[config.mk]
export PLATFORM = ihp-sg13g2
export DESIGN_NAME = memory_rw
export DESIGN_NICKNAME = d
export VERILOG_FILES = /design/src/rtl/memory_rw.sv
export SDC_FILE = /design/constraint.sdc
export NUM_CORES = 1
export LEC_CHECK = 0
export BUFFER_PORTS_ARGS = -buffer_cell sg13g2_buf_2
export CORE_ASPECT_RATIO = 1.75
export CORE_UTILIZATION = 52
export CTS_CLUSTER_SIZE = 8
export DETAILED_ROUTE_END_ITERATION = 16
export PLACE_DENSITY_LB_ADDON = 0.25
export SYNTH_ARGS = -nofsm -noshare
export SYNTH_HDL_FRONTEND = slang
export SYNTH_SLANG_ARGS = --single-unit
[constraint.sdc]
create_clock -name clk_i -period 2.7 [get_ports clk_i]
set_input_delay 0.27 -clock clk_i [delete_from_list [all_inputs] [get_ports clk_i]]
set_output_delay 0.27 -clock clk_i [all_outputs]
set_load 0.02 [all_outputs]
[src/rtl/memory_rw.sv]
// Single-port synchronous RAM (DEPTH x WIDTH) behind a valid/ready handshake with registered read data.
// Define MEMORY_RW_WAIT_STATE_EN to insert one wait state per request (ready_o pulses once per transfer).
module memory_rw #(
    parameter int WIDTH      = 16,
    parameter int DEPTH      = 16,
    parameter int ADDR_WIDTH = 4
) (
    input  logic                  clk_i,
    input  logic                  rst_i,
    input  logic [ADDR_WIDTH-1:0] addr_i,
    input  logic [WIDTH-1:0]      wdata_i,
    output logic [WIDTH-1:0]      rdata_o,
    input  logic                  wr_rd_i,
    input  logic                  valid_i,
    output logic                  ready_o
);

    logic [WIDTH-1:0] mem_q [DEPTH];
    logic [WIDTH-1:0] rdata_q, rdata_d;
    logic             accept;
    logic             in_range;

`ifdef MEMORY_RW_WAIT_STATE_EN
    // state | meaning
    // IDLE  | ready_o low; a valid request moves to ACK
    // ACK   | ready_o high; the request executes on the next edge
    typedef enum logic {IDLE = 1'b0, ACK = 1'b1} state_t;
    state_t state_q, state_d;

    always_ff @(posedge clk_i or negedge rst_i) begin
        if (!rst_i) state_q <= IDLE;
        else        state_q <= state_d;
    end

    always_comb begin
        state_d = state_q;
        case (state_q)
            IDLE:    if (valid_i) state_d = ACK;
            ACK:     state_d = IDLE;
            default: state_d = IDLE;
        endcase
    end

    assign ready_o = (state_q == ACK);
`else
    logic ready_q;

    always_ff @(posedge clk_i or negedge rst_i) begin
        if (!rst_i) ready_q <= 1'b0;
        else        ready_q <= 1'b1;
    end

    assign ready_o = ready_q;
`endif

    assign accept   = valid_i & ready_o;
    // Only reachable when DEPTH is not a power of two.
    assign in_range = 32'(addr_i) < 32'(DEPTH);

    always_comb begin
        rdata_d = rdata_q;
        if (accept && !wr_rd_i) rdata_d = in_range ? mem_q[addr_i] : '0;
    end

    always_ff @(posedge clk_i or negedge rst_i) begin
        if (!rst_i) begin
            for (int i = 0; i < DEPTH; i++) mem_q[i] <= '0;
            rdata_q <= '0;
        end else begin
            if (accept && wr_rd_i && in_range) mem_q[addr_i] <= wdata_i;
            rdata_q <= rdata_d;
        end
    end

    assign rdata_o = rdata_q;

endmodule

# After elaboration in Yosys (flattened, before gate mapping)
# Cells that the tools add are included.
# classes
addsub,0
n_bitwise,2
multipliers,0
reduce_logical,4
eq_ne,0
div,0
shifts,0
n_mux,6
n_lt_le_gt_ge,2
# op_table
op,count
256-bit bitwise mux,1
16-bit binary-select mux with 4-bit select,1
16-bit demux with 4-bit select,1
16-bit two-way mux,3
"5-bit greater-or-equal comparator, second input constant",1
"5-bit by 1-bit < comparator with 1-bit output, second input constant",1
4-bit NOT with 5-bit output,1
1-bit logical AND,3
1-bit AND,1
1-bit logical NOT,1
# totals
mem_count,0
rom_bits,0
wordCells,32
ram_bits,0
register_bits,273
latchBits,0
input_bits,24
output_inout_bits,17

# Logic depth before layout (Yosys ltp)
# Gate-level depths: netlist of run 1.
# depth
ltp_word,6
mapped_depth,8
mapped_depth_nobuf,5

# Worst setup path after synthesis of run 1
# No wires, ideal clock.
# synth_path
path_type,in2reg
start,input port addr_i[1]
end,"register rdata_q[13], in the netlist rdata_o[13]"
required_ns,2.578
path_stages,7
path_buffers,2
path_slack_ns,1.472
setup_time_ns,0.122
arrival_time_ns,1.106
cell_sequence,buf_4 buf_4 mux4_1 mux2_1 nand2_1 nand4_1 mux2_1
# synth_between
elab_chain_cells,4
# synth_rtl
element,line_no,source
start: declaration,10,"input logic [ADDR_WIDTH-1:0] addr_i,"
4-bit NOT with 5-bit output (not written as such),62,if (accept && !wr_rd_i) rdata_d = in_range ? mem_q[addr_i] : '0;
16-bit binary-select mux with 4-bit select,62,
16-bit two-way mux (not written as such) (2 in a row),62,
end signal: assignment,71,rdata_q <= rdata_d;
end: declaration,19,"logic [WIDTH-1:0] rdata_q, rdata_d;"
# Every way passes these cells. The select of a mux whose other input is x is not followed.
# A chain may end at the register's enable or synchronous reset.

# Worst setup path in the final report of run 1
# layout_path
start,"register ready_q, in the netlist ready_o"
end,register mem_q[27] (netlist bit)
# layout_between
elab_chain_cells,2
# layout_rtl
element,line_no,source
start: declaration,46,logic ready_q;
start signal: assignment,49,if (!rst_i) ready_q <= 1'b0;
start signal: assignment,50,else ready_q <= 1'b1;
1-bit AND,56,assign accept = valid_i & ready_o;
1-bit logical AND,70,if (accept && wr_rd_i && in_range) mem_q[addr_i] <= wdata_i;
end signal: indexed assignment,70,
end: declaration,18,logic [WIDTH-1:0] mem_q [DEPTH];
# Every way passes these cells.

==> results of run 1 <==
worst paths after layout:
kind / cells after the start / slack, ns / to / start
max: 6 / 1.02 / mem_q[27] / ready_o
min: 2 / 0.17 / mem_q[199] / wdata_i[7]
max reg2reg: 6 / 1.02 / mem_q[27] / ready_o
min reg2reg: 1 / 0.31 / rdata_o[9] / rdata_o[9]
max in group asynchronous: 5 / 1.60 / mem_q[172] / rst_i
min in group asynchronous: 1 / 0.22 / mem_q[242] / rst_i
logic make-up after synthesis:
| group | after synthesis |
|---|---|
| muxes | 378 |
| DFF | 273 |
| and+or+nand+nor | 109 |
| buffers and inverters | 100 |
| AOI/OAI and AO/OA | 22 |
| other | 1 |
cells in the final DEF (no fill, tap or decap), drive strengths merged:
cell type and instances:
mux2 346, dfrbpq 273, buf 241, nand3 32, mux4 32, nor2 24, nand2 18, nand4 16
a22oi 11, nand2b 10, a21oi 9, nor2b 4, inv 2, or2 1, and3 1, nand3b 1
nor3 1, o21ai 1, nor4 1, a221oi 1, tiehi 1
worst max-delay path, stage by stage (launching register included):
cell and delay [ns]:
dfrbpq_1 0.19, nand2_2 0.08, inv_1 0.06, nand4_1 0.22
nor2_1 0.48, buf_1 0.31, mux2_1 0.21
state kept, by name, indices dropped and copies added (netlist names):
| register | flops |
|---|---|
| mem_q | 256 |
| ready_o | 1 |
| rdata_o | 16 |
stage by stage:
step / hold slack [ns] / cells
after floorplan: 0.298 / 883
after global placement: 0.308 / 975
after detailed placement: 0.309 / 975
after CTS: 0.147 / 1026
after global routing: 0.136 / 1026
final: 0.173 / 1026
power breakdown:
group	switching [mW]	internal, mW
clock	1.20	2.44
combinational	0.354	0.501
sequential	0.194	6.20
cell type report:
type	count	area share, %
clock buffer	50	8.07
tie	1	0.0283
multi-input combinational	509	33.8
inverter	1	0.0212
sequential	273	52.1
clock inverter	1	0.0212
timing repair buffer	191	5.94
metal layers:
layer	track usage (%)	up-vias
Metal2	26.9	3731
Metal1	-	3715
Metal3	12.3	172
Metal4	0.282	2
Metal5	0	-
==> impl_metrics.json, run 1 <==
{
  "syn_nets": 907,
  "grt_max_degree": 9,
  "synth_comb_area_leader": "multiplexers",
  "synthXorXnorAreaFrac_pct": 0,
  "place_ws_ns": 0.717,
  "power_density_mw_per_mm2": 424,
  "synth_most_common_cell": "mux2_1",
  "post-route-util_pct": 58.0,
  "drive_gt1_share_pct": 10.5,
  "viasPerCell": 7.43,
  "outcome": "finished, final reports clean",
  "multiInputGateArea_mm2": 0.00868,
  "cp-start-kind": "flip-flop",
  "antenna_found_initial": 0,
  "io-pin-count": 41,
  "arrival_ns": 1.86,
  "dp_hpwl_um": 32600,
  "drt-initial-drc-count": 440,
  "grt_setup_unrepaired": "no",
  "diodes": 0,
  "route.vias.total": 7620,
  "yosysSeqAreaShare_pct": 57.0,
  "ys_warn_count": 1,
  "crit_path_end_kind": "flip-flop",
  "top_layer_used": "Metal5",
  "setup_viol": 0,
  "nNetsFinal": 1045,
  "grt_pass1_vias": 8164,
  "cts_buffers": 44,
  "critPathKind": "flip-flop to flip-flop",
  "synth_area_leaders": "dfrbpq_1, mux2_1, mux4_1",
  "cts_hold_buf": 0,
  "drv_fanout": 0,
  "cts_setup_buffers": 0,
  "synth_top_area_share_pct": 57.0,
  "chipHeight_um": 316,
  "fin_tns_setup_ns": 0,
  "metal4_length_um": 1310,
  "finalMaxSlewViolations": 0,
  "cts_root_buf": "buf_8",
  "tightest_slew_ns": 0.598,
  "setup_ws_ns": 1.02,
  "ys.flop_type": "dfrbpq_1",
  "gp_congestion": 0.487,
  "core_area_mm2": 0.0442,
  "io_buffers": 40,
  "htreeDepth": 3,
  "wl_metal3_um": 16200,
  "syn_to_final_growth_pct": 9.39,
  "max_freq_ghz": 0.597,
  "synth_area_leader_cell": "dfrbpq_1",
  "grt_pass1_wl_um": 65300,
  "synthSimpleGateAreaFrac_pct": 4.08,
  "ys_ff_latch": 273,
  "ir_worst_vdd_v": 0.00724,
  "core.rowCount": 73,
  "num_tap_cells": 0,
  "drt-pass1-iter-count": 4,
  "synth_compound_area_share_pct": 0.957,
  "grt_overflow": 0,
  "metal2_length_um": 25900,
  "wl_um": 43400,
  "syn_inst": 883,
  "period_share_pct": 62.1,
  "initial_core_util_pct": 53.0,
  "fillCellCount": 2130,
  "cts.sinks": 273,
  "drc": 0,
  "skew_ns": 0.00860,
  "die_area_mm2": 0.0618,
  "total_leakage_power_nw": 1350,
  "routedWlPerCell_um": 42.3,
  "synthMuxAreaShare_pct": 31.9,
  "slew_headroom_pct": 76.1,
  "cp_data_required_time_ns": 2.88,
  "p_total_mw": 10.9,
  "clk_pin_slew_worst_paths_ns": 0.03,
  "max-clock-path-buffers": 3,
  "clk-insertion-delay-late_ns": 0.31,
  "crit_path_max_fanout": 6,
  "yosysUniqueCellTypes": 27,
  "hold_viol": 0,
  "syn-cell-area_mm2": 0.0235,
  "maxCapViolCount": 0,
  "regArea_mm2": 0.0134,
  "grt_usage_pct": 9.41,
  "synth_top_cells_by_count": "mux2_1, dfrbpq_1, buf_1",
  "postLayoutCellArea_mm2": 0.0257,
  "fin_crit_ns": 1.68,
  "cts_tree": "built",
  "die_w_um": 196,
  "avgSynthCellArea_um2": 26.6,
  "ant_nets": 0,
  "hold_class": "input pin to flip-flop",
  "placed_area_mm2": 0.0236,
  "ctsResizeCount": 0
}
No activity file was read; power rests on OpenSTA's default activity.
==> run 2, diff against run 1 <==
==> constraint.sdc (replaced) <==
create_clock -name clk_i -period 1.76 [get_ports clk_i]
set_input_delay 0.176 -clock clk_i [delete_from_list [all_inputs] [get_ports clk_i]]
set_output_delay 0.176 -clock clk_i [all_outputs]
set_load 0.02 [all_outputs]
==> run 2 against run 1 <==
Against the previous run:
- hold slack got worse by 0.10 ns
- non-clock buffer count rose by 36
- clock power rose by 54%
- maximum frequency rose by 18%
- sequential share of layout area fell by 0.57 points
- clock skew fell by 0.0012 ns
- combinational power rose by 57%
- count of clock-buffer cells in the layout did not move
- design area rose by 1.1%
- critical path type unchanged
- critical endpoint is now mem_q[70]
- largest power group unchanged
==> impl_metrics.json, run 2 (same netlist as run 1, synthesis figures left out) <==
{
  "power.share.clock_pct": 33.5,
  "tightest_slew_ns": 0.610,
  "die_w_um": 196,
  "setup_viol": 0,
  "drc": 0,
  "p_int_mw": 14.0,
  "grt_usage_pct": 9.68,
  "grt_overflow": 0,
  "cts_root_buf": "buf_8",
  "wl_um": 44400,
  "max_freq_ghz": 0.701,
  "cts.sinks": 273,
  "post-route-util_pct": 58.7,
  "drt-pass1-iter-count": 5,
  "grt_max_degree": 9,
  "grt_setup_unrepaired": "no",
  "post-place-cells": 1011,
  "maxCapViolCount": 0,
  "hold_class": "input pin to flip-flop",
  "cp-start-kind": "flip-flop",
  "period_share_pct": 81.0,
  "htreeDepth": 3,
  "chipHeight_um": 316,
  "ctsResizeCount": 0,
  "combPwrFrac_pct": 8.0,
  "viasPerCell": 7.37,
  "num_tap_cells": 0,
  "route.vias.total": 7828,
  "power_density_mw_per_mm2": 645,
  "fillCellCount": 2080,
  "cts_setup_buffers": 0,
  "core.rowCount": 73,
  "max-clock-path-buffers": 3,
  "initial_core_util_pct": 53.0,
  "total_leakage_power_nw": 1340,
  "ir_worst_vdd_v": 0.00799,
  "outcome": "finished, final reports clean",
  "drive_gt1_share_pct": 10.7,
  "die_area_mm2": 0.0618,
  "p_seq_share_pct": 58.6,
  "cts_hold_buf": 0,
  "power.switching_mw": 2.72,
  "drv_fanout": 0,
  "clk_pin_slew_worst_paths_ns": 0.03,
  "largest_reg_flops": 256,
  "ant_nets": 0,
  "crit_path_end_kind": "flip-flop",
  "mostFrequentLayoutCell": "mux2_1",
  "final_cell_mix": "mux2_1, dfrbpq_1, buf_1",
  "routedWlPerCell_um": 41.8,
  "crit_path_max_fanout": 7,
  "arrival_ns": 1.62,
  "dp_hpwl_um": 33900,
  "cts_tree": "built",
  "cp_data_required_time_ns": 1.95,
  "grt_pass1_wl_um": 67200,
  "cts_buffers": 44,
  "skew_ns": 0.00740,
  "drt-initial-drc-count": 395,
  "core_area_mm2": 0.0442,
  "hold_viol": 0,
  "fin_tns_setup_ns": 0,
  "max_flop_register": "mem_q",
  "diodes": 0,
  "io_buffers": 40,
  "grt_pass1_vias": 8541,
  "critPathKind": "flip-flop to flip-flop",
  "sw_frac_of_total_pct": 16.2,
  "hold_ws_ns": 0.0693,
  "finalMaxSlewViolations": 0,
  "clk-insertion-delay-late_ns": 0.32,
  "postLayoutCellArea_mm2": 0.0260,
  "syn_to_final_growth_pct": 10.6,
  "nNetsFinal": 1081,
  "placed_area_mm2": 0.0239,
  "slew_headroom_pct": 75.7,
  "fin_crit_ns": 1.43,
  "gp_congestion": 0.486,
  "instances_no_fill": 1062,
  "antenna_found_initial": 0,
  "io-pin-count": 41
}
==> run 2: critical path: stages (launching register included) <==
cell      delay, ns
dfrbpq_1       0.19
nand2_2        0.08
nor2_1         0.09
nand3_1        0.17
nor2_1         0.21
buf_1          0.33
mux2_1         0.23
==> run 2: layout make-up <==
type / instances / area (µm²) / share of cell area [%]
clock inverter: 1 / 5.44 / 0.0210
timing repair buffer: 227 / 1810 / 6.97
inverter: 1 / 5.44 / 0.0210
multi-input combinational: 509 / 8680 / 33.4
sequential: 273 / 13400 / 51.5
clock buffer: 50 / 2070 / 7.98
tie: 1 / 7.26 / 0.0280
==> run 2: worst paths after layout <==
path,startpoint,endpoint,slack [ns],depth (start not counted)
max in group asynchronous,rst_i,mem_q[219],0.93,4
min in group asynchronous,rst_i,mem_q[20],0.22,2
worst min register to register,rdata_o[11],rdata_o[11],0.31,1
worst max-delay path,ready_o,mem_q[70],0.33,6
worst max register to register,ready_o,mem_q[70],0.33,6
worst min-delay path,wdata_i[5],mem_q[229],0.07,2
==> run 2: layer usage <==
metal | routed length, µm | vias up | GRT usage, %
Metal5 | 156 | - | 0.0730
Metal4 | 1660 | 11 | 0.507
Metal3 | 17000 | 197 | 12.7
Metal2 | 25600 | 3812 | 27.3
Metal1 | - | 3808 | -
==> run 2: per-stage QoR <==
| stage | power (mW) | worst slack [ns] |
|---|---|---|
| 2_1_floorplan | 10.7 | 0.626 |
| 3_3_place_gp | 11.1 | 0.216 |
| 3_5_place_dp | 11.2 | 0.189 |
| 4_1_cts | 16.8 | 0.355 |
| 5_1_grt | 17.2 | 0.233 |
| 6_report | 16.8 | 0.334 |
==> run 2: power groups by stage <==
stage	clock network [mW]	registers [mW]	logic (mW)
after detailed placement	0	9.88	1.33
after global placement	0	9.84	1.30
after floorplan	0	9.79	0.924
after global routing	5.84	9.87	1.44
final	5.61	9.81	1.34
after CTS	5.62	9.81	1.34
